--- src/rtl/game_pkg.sv ---
// Shared game definitions: state encoding driven by state_machine, score width
// and the saturating point increment used by the score registers.
package game_pkg;

  typedef enum logic [1:0] {
    ST_IDLE   = 2'd0,
    ST_PLAY   = 2'd1,
    ST_SCORED = 2'd2,
    ST_OVER   = 2'd3
  } game_state_t;

  localparam int SCORE_W = 3;

  // Add one point, holding at lim once it has been reached.
  function automatic logic [SCORE_W-1:0] sat_inc(input logic [SCORE_W-1:0] value,
                                                 input logic [SCORE_W-1:0] lim);
    return (value >= lim) ? lim : value + SCORE_W'(1);
  endfunction

endpackage

--- src/rtl/btn_debounce.sv ---
// Start-button conditioner: two-flop synchronizer, stability counter and a
// combinational rise strobe. The strobe is high during the cycle whose closing
// edge accepts a new high level, so the parent can register it and act on the
// same edge.
module btn_debounce #(
  parameter int DEBOUNCE_CYCLES = 250000
) (
  input  logic clk,
  input  logic rst_n,
  input  logic btn,
  output logic rise
);

  localparam int CNT_W = $clog2(DEBOUNCE_CYCLES + 1);

  logic             sync1;
  logic             sync2;
  logic             level;
  logic [CNT_W-1:0] cnt;
  logic             differ;
  logic             accept;

  // The counter measures how long sync2 has disagreed with the accepted level;
  // the new value is taken once it has disagreed for DEBOUNCE_CYCLES cycles.
  assign differ = (sync2 != level);
  assign accept = differ && (cnt == CNT_W'(DEBOUNCE_CYCLES));
  assign rise   = accept && sync2;

  // Bring the asynchronous button into the clock domain.
  always_ff @(posedge clk or negedge rst_n) begin
    if (!rst_n) begin
      sync1 <= 1'b0;
      sync2 <= 1'b0;
    end else begin
      sync1 <= btn;
      sync2 <= sync1;
    end
  end

  // Stability counter and accepted (debounced) level.
  always_ff @(posedge clk or negedge rst_n) begin
    if (!rst_n) begin
      cnt   <= '0;
      level <= 1'b0;
    end else if (!differ) begin
      cnt <= '0;
    end else if (accept) begin
      cnt   <= '0;
      level <= sync2;
    end else begin
      cnt <= cnt + CNT_W'(1);
    end
  end

endmodule

--- src/rtl/score_keeper.sv ---
// Feeder for the game state machine: debounced start pulse, goal edge
// detection with a post-point holdoff window, and saturating per-player
// point counters. Every output is a flop.
module score_keeper
  import game_pkg::*;
#(
  parameter int DEBOUNCE_CYCLES = 250000,
  parameter int HOLDOFF_CYCLES  = 1024,
  parameter int MAX_SCORE       = 5
) (
  input  logic               clk,
  input  logic               rst_n,
  input  logic               btn_start,
  input  logic               goal_p1,
  input  logic               goal_p2,
  input  logic [1:0]         cur_state,
  output logic               start,
  output logic               score,
  output logic [SCORE_W-1:0] p1,
  output logic [SCORE_W-1:0] p2
);

  localparam int                HOLD_W    = $clog2(HOLDOFF_CYCLES + 1);
  localparam logic [SCORE_W-1:0] SCORE_MAX = SCORE_W'(MAX_SCORE);

  logic              start_rise;
  logic              goal_p1_q;
  logic              goal_p2_q;
  logic [HOLD_W-1:0] holdoff;
  logic              armed;
  logic              acc_p1;
  logic              acc_p2;
  logic              clear;

  btn_debounce #(
    .DEBOUNCE_CYCLES(DEBOUNCE_CYCLES)
  ) u_debounce (
    .clk  (clk),
    .rst_n(rst_n),
    .btn  (btn_start),
    .rise (start_rise)
  );

  // A goal edge counts only during play and outside the holdoff window;
  // anything rejected here is simply dropped, never remembered for later.
  assign armed  = (cur_state == ST_PLAY) && (holdoff == '0);
  assign acc_p1 = goal_p1 && !goal_p1_q && armed;
  assign acc_p2 = goal_p2 && !goal_p2_q && armed;
  // A start press outside a running game begins a fresh match.
  assign clear  = start_rise && ((cur_state == ST_IDLE) || (cur_state == ST_OVER));

  // One-cycle goal history for rising-edge detection.
  always_ff @(posedge clk or negedge rst_n) begin
    if (!rst_n) begin
      goal_p1_q <= 1'b0;
      goal_p2_q <= 1'b0;
    end else begin
      goal_p1_q <= goal_p1;
      goal_p2_q <= goal_p2;
    end
  end

  // Holdoff reloads on every accepted point and drains to zero.
  always_ff @(posedge clk or negedge rst_n) begin
    if (!rst_n) begin
      holdoff <= '0;
    end else if (acc_p1 || acc_p2) begin
      holdoff <= HOLD_W'(HOLDOFF_CYCLES);
    end else if (holdoff != '0) begin
      holdoff <= holdoff - HOLD_W'(1);
    end
  end

  // Output pulses and score registers; a clear overrides a same-cycle point.
  always_ff @(posedge clk or negedge rst_n) begin
    if (!rst_n) begin
      start <= 1'b0;
      score <= 1'b0;
      p1    <= '0;
      p2    <= '0;
    end else begin
      start <= start_rise;
      score <= acc_p1 || acc_p2;
      if (clear) begin
        p1 <= '0;
        p2 <= '0;
      end else begin
        if (acc_p1) p1 <= sat_inc(p1, SCORE_MAX);
        if (acc_p2) p2 <= sat_inc(p2, SCORE_MAX);
      end
    end
  end

endmodule
--- config.mk ---
export PLATFORM = asap7
export DESIGN_NAME = score_keeper
export DESIGN_NICKNAME = d
export VERILOG_FILES = /design/src/rtl/game_pkg.sv /design/src/rtl/btn_debounce.sv /design/src/rtl/score_keeper.sv
export SDC_FILE = /design/constraint.sdc
export NUM_CORES = 1
export LEC_CHECK = 0
export BUFFER_PORTS_ARGS = -buffer_cell BUFx2_ASAP7_75t_R
export CORE_MARGIN = 1.5
export CORE_UTILIZATION = 40
export CORNER = TC
export CTS_BUF_LIST = BUFx4_ASAP7_75t_R
export CTS_CLUSTER_DIAMETER = 15
export CTS_CLUSTER_SIZE = 8
export DETAILED_ROUTE_END_ITERATION = 10
export PLACE_DENSITY = 0.62
export SETUP_SLACK_MARGIN = 30.0
export SYNTH_ARGS = -nofsm -noshare
export SYNTH_HDL_FRONTEND = slang
export SYNTH_SLANG_ARGS = --single-unit
--- constraint.sdc ---
# times in ps, capacitances in fF
create_clock -name clk -period 391 [get_ports clk]
set_input_delay 19.55 -clock clk [delete_from_list [all_inputs] [get_ports clk]]
set_output_delay 19.55 -clock clk [all_outputs]
set_load 0.5 [all_outputs]
==> results of run 1 <==
[flip-flops by register name, indices dropped and copies added (netlist names)]
name	count
u_debounce.level	1
p1	3
u_debounce.sync1	1
score	1
holdoff	11
goal_p1_q	1
goal_p2_q	1
p2	3
start	1
u_debounce.cnt	18
u_debounce.sync2	1
[placed cells by master, fill, tap and decap left out, drive strengths merged]
cell / synthesis / final
DFFASRHQN: 42 / 42
TIEHI: 1 / 42
BUF: 3 / 29
AND3: 24 / 24
INV: 20 / 23
NAND2: 17 / 17
AND2: 15 / 15
AND4: 10 / 10
OA21: 9 / 9
OR3: 7 / 7
OR4: 6 / 6
XOR2: 6 / 6
XNOR2: 6 / 6
AO21: 6 / 6
OAI21: 5 / 5
OR2: 5 / 5
OR5: 4 / 4
NOR2: 2 / 2
AND5: 1 / 1
[synth_stat cells, drive strengths merged]
library cell and number:
NAND2 17, DFFASRHQN 42, AO21 6, OR2 5, AND2 15, INV 20, XOR2 6, OA21 9
XNOR2 6, NOR2 2, OR3 7, OAI21 5, AND5 1, AND4 10, AND3 24, OR4 6
TIEHI 1, BUF 3, OR5 4
[report_power, final]
group | internal, mW | leakage [nW] | switching, mW
combinational | 0.0439 | 15.6 | 0.0361
sequential | 0.117 | 6.57 | 0.0184
clock | 0.0260 | 0.801 | 0.0425
total | 0.187 | 22.9 | 0.0970
[area by class of cell]
type / instances / area [µm²] / area share (%)
clock buffers: 5 / 0.510 / 1.45
tie cells: 42 / 1.84 / 5.22
flip-flops and latches: 42 / 15.9 / 45.2
well taps: 62 / 1.81 / 5.14
inverters: 20 / 0.875 / 2.49
repair buffers: 24 / 1.75 / 4.97
multi-input cells: 123 / 12.3 / 34.9
clock inverters: 3 / 0.204 / 0.580
[through the flow]
stage          total power [mW]  utilization (%)  area [µm²]  worst slack (ps)
3_5_place_dp              0.216             47.3        33.8              61.1
3_3_place_gp              0.216             47.3        33.8              65.0
5_1_grt                   0.294             49.3        35.2              50.6
2_1_floorplan             0.207                -        31.1              74.1
6_report                  0.284             49.3        35.2              58.3
4_1_cts                   0.286             49.3        35.2              58.4
[kinds of logic (layout without fill, tap and decap cells)]
family | Yosys count | count (layout)
DFF | 42 | 42
and+or+nand+nor | 91 | 91
other | 1 | 42
buffers and inverters | 23 | 52
AOI/OAI and AO/OA | 20 | 20
xor gates and xnor gates | 12 | 12
[worst paths after layout]
path	from	endpoint	slack, ps	depth (start not counted)
hold / removal	rst_n	u_debounce.cnt[7]	5	2
setup reg to reg	u_debounce.cnt[0]	u_debounce.cnt[15]	58	5
setup / recovery	u_debounce.cnt[0]	u_debounce.cnt[15]	58	5
min in group clk	btn_start	u_debounce.sync1	12	4
hold reg to reg	u_debounce.sync1	u_debounce.sync2	44	1
max in group asynchronous	rst_n	u_debounce.cnt[14]	343	2
[layer usage]
metal | wire [µm] | part of all wire [%]
M7 | 0 | 0
M6 | 0 | 0
M5 | 18 | 4.0
M4 | 19 | 4.3
M3 | 203 | 45
M2 | 206 | 46
[what timing repair did]
| action | in CTS | in global routing |
|---|---|---|
| hold buffers | 10 | 0 |
| hold endpoints to repair | 27 | 0 |
| resized for setup | 0 | 0 |
==> results.py, run 1 <==
metrics = {
    "yosys": {
        "synth_xor_area_share_pct": 6.56,
        "avgSynthCellArea_um2": 0.155,
        "syn_area_um2": 29.4,
        "ys_top_cells_by_area": "DFFASRHQNx1 (54%), AND3x1 (7.2%), NAND2x1 (5.1%), AND2x2 (4.5%), AND4x1 (3.5%)",
        "synth-simple-area-share_pct": 28.4,
        "synth-seq-area-share_pct": 54.2,
        "synth_comb_area_leader": "simple AND/OR/NAND/NOR gates",
        "synth.largest_area_cell": "DFFASRHQNx1",
        "postSynthCellCount": 189,
        "synth_top_area_share_pct": 54.2,
        "synth_compound_area_share_pct": 6.91,
        "synth-seq-cells": 42,
        "yosysWarnings": 1,
        "synth_adder_area_share_pct": 0,
        "ys_types": 19,
    },
    "hold_path": {
        "hp-class": "in -> async",
    },
    "timing": {
        "layout_min_cycle_time_ps": 333,
        "fin_worst_skew_ps": 4.03,
        "setup_violations": 0,
        "rsz0062_at_grt": "no",
        "max_slew.worst_pin.slew_ps": 184,
        "worst_hold_slack_ps": 4.99,
        "hold_viol_final": 0,
        "maxSlewViolCount": 0,
        "finalCritPeriodShare_pct": 85.1,
        "fin_tns_setup_ps": 0,
        "fmax_ghz": 3.01,
        "relSlewSlack_pct": 42.5,
    },
    "power_and_ir_drop": {
        "p_per_area_mw_per_mm2": 8060,
        "max-vdd-ir-drop_v": 0.00210,
        "p_leak_nw": 22.9,
    },
    "job": {
        "cap_violations": 0,
    },
    "finish": {
        "diodes": 0,
        "final_nets": 265,
        "synthToLayoutAreaGrowth_pct": 19.9,
        "instances_no_fill": 321,
        "drive_gt1_share_pct": 28.2,
        "fillerInstances": 427,
    },
    "drt": {
        "drtAntennaViolNets": 0,
        "drt_wl_total_um": 447,
        "first_iter_violations": 78,
        "viasPerCell": 5.76,
        "first_pass_iters": 2,
        "num_vias": 1848,
        "drc": 0,
        "wl_per_cell_um": 1.39,
    },
    "worst_setup_path": {
        "path_max_fanout": 6,
        "worst_path_most_repeated_cell": "OR4x1",
        "crit_type": "reg -> reg",
        "worstPathArrival_ps": 375,
        "slowest_delay_ps": 80,
        "end_kind": "flop",
        "critPathLaunchType": "flop",
        "worst_path_max_delay_cell": "DFFASRHQNx1",
        "crit_required_ps": 433,
        "cp.buffers_inverters": 0,
        "cp_cell_sequence": "OR5x1, OR4x1, OR4x1, XOR2x2, AND2x2",
        "cp_top_family": "simple AND/OR/NAND/NOR gates",
    },
    "clock_tree": {
        "clk_pin_slew_ps": 26,
        "cts-root-buf": "BUFx4",
        "htreeDepth": 2,
        "clock-sinks": 42,
        "cts_setup_buffers": 0,
        "clk_latency_ps": 57,
        "tritoncts": "built",
        "clk_path_buf_depth": 2,
        "numCtsBuffers": 5,
    },
    "die": {
        "initial_core_util_pct": 41.1,
        "core_area_um2": 71.4,
        "die_width_um": 11.6,
        "io_pins": 15,
        "rows": 31,
        "die_h_um": 11.6,
        "dieArea_um2": 134,
    },
    "place": {
        "io_buffers": 14,
        "dp_hpwl_um": 317,
        "gp_congestion": 0.532,
        "dpl.cell_count": 303,
    },
    "grt": {
        "grt_util_m3_pct": 7.38,
        "m4_usage_pct": 1.03,
        "grt-ovfl-total": 0,
        "first_global_vias": 1683,
        "top_usage_layer": "M2",
        "grt_usage_pct": 4.23,
        "grt_pass1_wl_um": 755,
        "grt_max_degree": 43,
        "use_m2_pct": 10.6,
    },
    "status": {
        "outcome": "complete, no violations",
    },
}
Power figures use the tool's default switching activity.
==> inputs of run 2 (changes only) <==
- CORE_UTILIZATION: 40 -> 60
- PLACE_DENSITY: 0.62 -> 0.84
==> run 2 against run 1 <==
  * Die area decreased by 25%
  * Power decreased by 0.27%
  * Cell count decreased by 3.7%
  * Global-route usage increased by 1.3 points
  * Critical path depth unchanged
  * Wire length decreased by 2.2%
  * Critical path type unchanged
  * Largest power group unchanged
==> results.py, run 2 (synthesis results as in run 1) <==
metrics = {
    "worst_setup_path": {
        "crit_type": "reg -> reg",
        "worstPathArrival_ps": 376,
        "r2r_start": "u_debounce.cnt[0]",
        "critPathLaunchType": "flop",
        "reg2reg_slack_ps": 58,
        "crit_required_ps": 433,
        "end_kind": "flop",
        "r2r-end": "u_debounce.cnt[15]",
        "path_max_fanout": 6,
        "reg2regPathDepth": 5,
    },
    "drt": {
        "drtAntennaViolNets": 0,
        "viasPerCell": 6.18,
        "drt_wl_total_um": 437,
        "num_vias": 1911,
        "first_pass_iters": 2,
        "wl_per_cell_um": 1.41,
        "drc": 0,
        "first_iter_violations": 60,
    },
    "grt": {
        "grt_pass1_wl_um": 719,
        "grt-ovfl-total": 0,
        "grt_usage_pct": 5.53,
        "grt_max_degree": 43,
        "first_global_vias": 1718,
    },
    "finish": {
        "drive_gt1_share_pct": 28.2,
        "diodes": 0,
        "top_register": "u_debounce.cnt",
        "final_core_util_pct": 74.1,
        "most-common-layout-cells": "DFFASRHQNx1 (42), TIEHIx1 (42), AND3x1 (24), BUFx2 (24), INVx1 (20)",
        "final_nets": 265,
        "reg_top3": "u_debounce.cnt: 18 flops, holdoff: 11 flops",
        "synthToLayoutAreaGrowth_pct": 18.7,
        "fillerInstances": 262,
        "largest_register_ffs": 18,
        "instances_no_fill": 309,
    },
    "timing": {
        "layout_min_cycle_time_ps": 333,
        "maxSlewViolCount": 0,
        "setup_ws_ps": 57.6,
        "max_slew.worst_pin.slew_ps": 178,
        "hold_viol_final": 0,
        "fin_tns_setup_ps": 0,
        "setup_violations": 0,
        "relSlewSlack_pct": 44.5,
        "fmax_ghz": 3.00,
        "finalCritPeriodShare_pct": 85.3,
        "rsz0062_at_grt": "no",
        "fin_worst_skew_ps": 3.82,
    },
    "clock_tree": {
        "htreeDepth": 2,
        "clk_pin_slew_ps": 25,
        "cts-root-buf": "BUFx4",
        "cts_setup_buffers": 0,
        "clk_latency_ps": 57,
        "tritoncts": "built",
        "clock-sinks": 42,
        "clk_path_buf_depth": 2,
        "numCtsBuffers": 5,
    },
    "die": {
        "initial_core_util_pct": 62.4,
        "dieArea_um2": 99.9,
        "die_width_um": 9.99,
        "io_pins": 15,
        "core_area_um2": 47.0,
        "rows": 25,
        "die_h_um": 9.99,
    },
    "power_and_ir_drop": {
        "power.total_mw": 0.283,
        "p_leak_nw": 22.9,
        "max-vdd-ir-drop_v": 0.00208,
        "p_per_area_mw_per_mm2": 8110,
    },
    "place": {
        "gp_congestion": 0.514,
        "dp_hpwl_um": 304,
        "dpl.cell_count": 291,
        "dp_slack_ps": 63.0,
        "io_buffers": 14,
    },
    "job": {
        "cap_violations": 0,
    },
    "hold_path": {
        "hp-class": "in -> async",
    },
    "status": {
        "outcome": "complete, no violations",
    },
}
[run 2: changes by cell type in the layout (fill, tap and decap cells not counted)]
cell and delta:
INVx4 +1, INVx3 -2, INVx2 +1
[run 2: critical path: stages (launching register included)]
cell         delay, ps
DFFASRHQNx1         81
OR5x1               69
OR4x1               59
OR4x1               53
XOR2x2              38
AND2x2              19
[run 2: stage by stage]
stage / cell area, µm² / hold WS (ps)
4_1_cts: 34.8 / 10.7
3_3_place_gp: 33.4 / 25.0
2_1_floorplan: 31.1 / -1.61
5_1_grt: 34.8 / 9.85
3_5_place_dp: 33.4 / 25.2
6_report: 34.8 / 5.94
[run 2: worst max path at each step]
stage / startpoint / end / slack (ps) / depth (start not counted)
after floorplan: u_debounce.cnt[0] / u_debounce.cnt[15] / 74 / 5
after global placement: u_debounce.cnt[0] / u_debounce.cnt[15] / 66 / 5
after detailed placement: u_debounce.cnt[0] / u_debounce.cnt[15] / 63 / 5
after CTS: u_debounce.cnt[0] / u_debounce.cnt[15] / 58 / 5
after global routing: u_debounce.cnt[0] / u_debounce.cnt[15] / 49 / 5
final: u_debounce.cnt[0] / u_debounce.cnt[15] / 58 / 5
[run 2: power by group]
part | switching [mW] | internal (mW) | total (mW)
Clock | 0.0410 | 0.0257 | 0.0667
Sequential | 0.0186 | 0.117 | 0.135
Combinational | 0.0369 | 0.0440 | 0.0809
[run 2: area by class of cell]
class	instances	area, µm²	area share [%]
timing repair buffer	24	1.75	5.02
clock inverter	3	0.204	0.586
tie	42	1.84	5.27
inverter	20	0.875	2.51
tap	50	1.46	4.18
clock buffer	5	0.510	1.46
sequential	42	15.9	45.7
multi-input combinational	123	12.3	35.3
[run 2: what timing repair did]
action                                  4_1_cts  5_1_grt
hold buffers                                 10        0
resized for setup                             0        0
hold endpoints to repair                     45        0
endpoints found under the setup margin        0        0
[run 2: layer usage]
layer | share of wire [%] | vias up | wire length [µm] | global-route usage [%]
M1 | - | 736 | - | -
M2 | 42 | 1076 | 182 | 12.7
M3 | 49 | 86 | 212 | 10.6
M4 | 6.6 | 13 | 29 | 1.92
M5 | 2.5 | 0 | 11 | 1.69
M6 | 0 | 0 | 0 | 0
M7 | 0 | - | 0 | 0
==> inputs of run 3 (changes only) <==
- SYNTH_HIERARCHICAL: default -> 1
- SYNTH_MINIMUM_KEEP_SIZE: default -> 0
==> run 3 against run 2 <==
  * Sequential power up 4%
  * Worst hold slack worse by 5.1 ps
  * Fmax up 0.87%
  * Clock skew down 0.63 ps
  * Combinational power down 1%
  * Count of clock-buffer cells in the layout up 2
  * Synthesized cell count up 4.2%
  * Via count up 11%
  * Clock power up 10%
  * Final area up 7.1%
  * Die area up 6.8%
  * Power up 4.0%
==> results.py, run 3 <==
metrics = {
    "worst_setup_path": {
        "worst_path_max_delay_cell": "DFFASRHQNx1",
        "crit_type": "reg -> reg",
        "cp_cell_sequence": "AND4x2, AND4x2, AND5x1, AND5x2, NAND2x1, AND3x1, AO32x1",
        "crit_required_ps": 443,
        "end_kind": "flop",
        "worst_path_most_repeated_cell": "AND4x2",
        "cp.buffers_inverters": 0,
        "path_max_fanout": 6,
        "slowest_delay_ps": 79,
        "cp_top_family": "simple AND/OR/NAND/NOR gates",
        "worstPathArrival_ps": 383,
        "critPathLaunchType": "flop",
    },
    "drt": {
        "first_pass_iters": 3,
        "drtAntennaViolNets": 0,
        "viasPerCell": 6.76,
        "m2_length_um": 188,
        "route.m4.wl_um": 41,
        "m3WireLength_um": 283,
        "first_iter_violations": 93,
        "wl_per_cell_um": 1.68,
        "num_vias": 2130,
        "drt_wl_total_um": 528,
        "drc": 0,
    },
    "place": {
        "io_buffers": 14,
        "dp_hpwl_um": 377,
        "gp_congestion": 0.545,
        "dpl.cell_count": 298,
    },
    "yosys": {
        "synth.largest_area_cell": "DFFASRHQNx1",
        "ys_types": 35,
        "synthArstFlopShare_pct": 100,
        "postSynthCellCount": 197,
        "synth-seq-area-share_pct": 49.4,
        "avgSynthCellArea_um2": 0.164,
        "synth_common_cells": "DFFASRHQNx1 (42), INVx1 (22), AND3x1 (14), NAND2x1 (12), AND2x2 (9)",
        "synth_flop_cell": "DFFASRHQNx1",
        "ys_top_cells_by_area": "DFFASRHQNx1 (49%), AND3x1 (3.8%), XNOR2x2 (3.5%), NAND2x1 (3.3%), INVx1 (3.0%)",
        "synth_top_area_share_pct": 49.4,
        "yosysWarnings": 33,
        "synth_most_common_cell": "DFFASRHQNx1",
        "synth-seq-cells": 42,
        "syn_area_um2": 32.2,
    },
    "grt": {
        "grt_pass1_wl_um": 864,
        "grt-ovfl-total": 0,
        "grt_max_degree": 43,
        "grt_usage_pct": 6.16,
        "first_global_vias": 1921,
    },
    "die": {
        "io_pins": 15,
        "core_area_um2": 51.2,
        "rows": 26,
        "initial_core_util_pct": 63.0,
        "dieArea_um2": 107,
        "die_h_um": 10.3,
        "die_width_um": 10.3,
    },
    "timing": {
        "maxSlewViolCount": 0,
        "fin_worst_skew_ps": 3.19,
        "finalCritPeriodShare_pct": 84.5,
        "rsz0062_at_grt": "no",
        "max_slew.worst_pin.slew_ps": 192,
        "setup_violations": 0,
        "hold_viol_final": 0,
        "layout_min_cycle_time_ps": 331,
        "fmax_ghz": 3.03,
        "relSlewSlack_pct": 40.1,
        "fin_tns_setup_ps": 0,
    },
    "power_and_ir_drop": {
        "swShare_pct": 33.2,
        "p_per_area_mw_per_mm2": 7880,
        "p_int_mw": 0.196,
        "p_leak_nw": 24.0,
        "switchingPower_mw": 0.0976,
        "comb_power_share_pct": 27.2,
        "max-vdd-ir-drop_v": 0.00200,
        "clock_power_share_pct": 25.0,
        "power.total_mw": 0.294,
        "seq_power_share_pct": 47.8,
    },
    "clock_tree": {
        "tritoncts": "built",
        "clock-sinks": 42,
        "htreeDepth": 2,
        "clk_pin_slew_ps": 24,
        "numCtsBuffers": 5,
        "cts-root-buf": "BUFx4",
        "clk_path_buf_depth": 2,
        "clk_latency_ps": 56,
        "post_cts_resized": 0,
    },
    "finish": {
        "final_nets": 269,
        "largest_register_ffs": 18,
        "reg_top3": "u_debounce/cnt: 18 flops, holdoff: 11 flops",
        "most-common-layout-cells": "DFFASRHQNx1 (42), TIEHIx1 (42), BUFx2 (23)",
        "diodes": 0,
        "multi_input_comb_area_um2": 14.5,
        "drive_gt1_share_pct": 28.5,
        "synthToLayoutAreaGrowth_pct": 15.8,
        "top_register": "u_debounce/cnt",
        "instances_no_fill": 315,
        "seqCellArea_um2": 15.9,
        "fillerInstances": 243,
    },
    "job": {
        "cap_violations": 0,
    },
    "status": {
        "outcome": "complete, no violations",
    },
    "hold_path": {
        "hp-class": "in -> reg",
    },
}
[run 3: changes by cell type in the layout (fill, tap and decap cells not counted), moves of 4 or more]
cell | previous run | this run
AND3x1 | 24 | 14
OA21x2 | 9 | 2
AND2x2 | 15 | 9
NAND2x1 | 17 | 12
OA211x2 | 0 | 5
AND4x2 | 0 | 4
AOI21x1 | 0 | 4
OR2x2 | 5 | 1
[run 3: worst reg2reg max path, stage by stage (launching register included)]
cell,delay (ps)
DFFASRHQNx1,79
AND4x2,41
AND4x2,46
AND5x1,46
AND5x2,43
NAND2x1,20
AND3x1,23
AO32x1,29
[run 3: area by class of cell]
class / count / share of cell area, %
Sequential cell: 42 / 42.7
Multi-Input combinational cell: 125 / 38.9
Tie cell: 42 / 4.92
Timing Repair Buffer: 24 / 4.73
Tap cell: 52 / 4.06
Inverter: 22 / 2.58
Clock buffer: 7 / 1.91
Clock inverter: 1 / 0.195
[run 3: path summary, 6_finish.rpt]
path                              startpoint  slack (ps)                end  depth (start not counted)
max reg2reg                u_debounce/cnt[0]          60              p2[1]                          7
min reg2reg                 u_debounce/sync1          48   u_debounce/sync2                          1
min                                  goal_p2         0.9          goal_p2_q                          3
max in group asynchronous              rst_n         339         holdoff[9]                          2
min in group asynchronous              rst_n           8  u_debounce/cnt[7]                          2
max                        u_debounce/cnt[0]          60              p2[1]                          7
[run 3: power by group through the flow]
stage	logic [mW]	registers [mW]	clock network (mW)
3_3_place_gp	0.0771	0.143	0
6_report	0.0801	0.141	0.0734
3_5_place_dp	0.0780	0.144	0
4_1_cts	0.0799	0.141	0.0739
2_1_floorplan	0.0695	0.141	0
5_1_grt	0.0836	0.143	0.0773
[run 3: per-stage QoR]
| stage | area, µm² | hold WS [ps] | util [%] | setup slack, ps |
|---|---|---|---|---|
| after global routing | 37.3 | 0.232 | 72.9 | 53.6 |
| after floorplan | 34.0 | -1.61 | - | 75.5 |
| after global placement | 35.9 | 25.0 | 70.1 | 70.5 |
| final | 37.3 | 0.878 | 72.9 | 60.4 |
| after CTS | 37.3 | 0.516 | 72.9 | 63.5 |
| after detailed placement | 35.9 | 25.0 | 70.1 | 67.0 |
[run 3: what timing repair did]
action | CTS | global route
setup buffers | 0 | 0
hold endpoints to repair | 45 | 0
endpoints found under the setup margin | 0 | 0
hold buffers | 9 | 0
[run 3: cells by family after synthesis]
kind of cell	count (synthesis)	synth area share [%]
flops	42	49.4
other cells	2	0.271
buf+inv	28	5.25
simple gates	86	28.9
compound gates	27	10.2
xor+xnor	12	6.02
[run 3: metal layers]
metal  vias to the layer above  share of wire [%]  track usage (%)
M7                           -                  0                0
M6                           0                  0                0
M5                           0                2.8             2.15
M4                          17                7.8             1.79
M3                         116                 54             12.8
M2                        1211                 36             13.0
M1                         786                  -                -
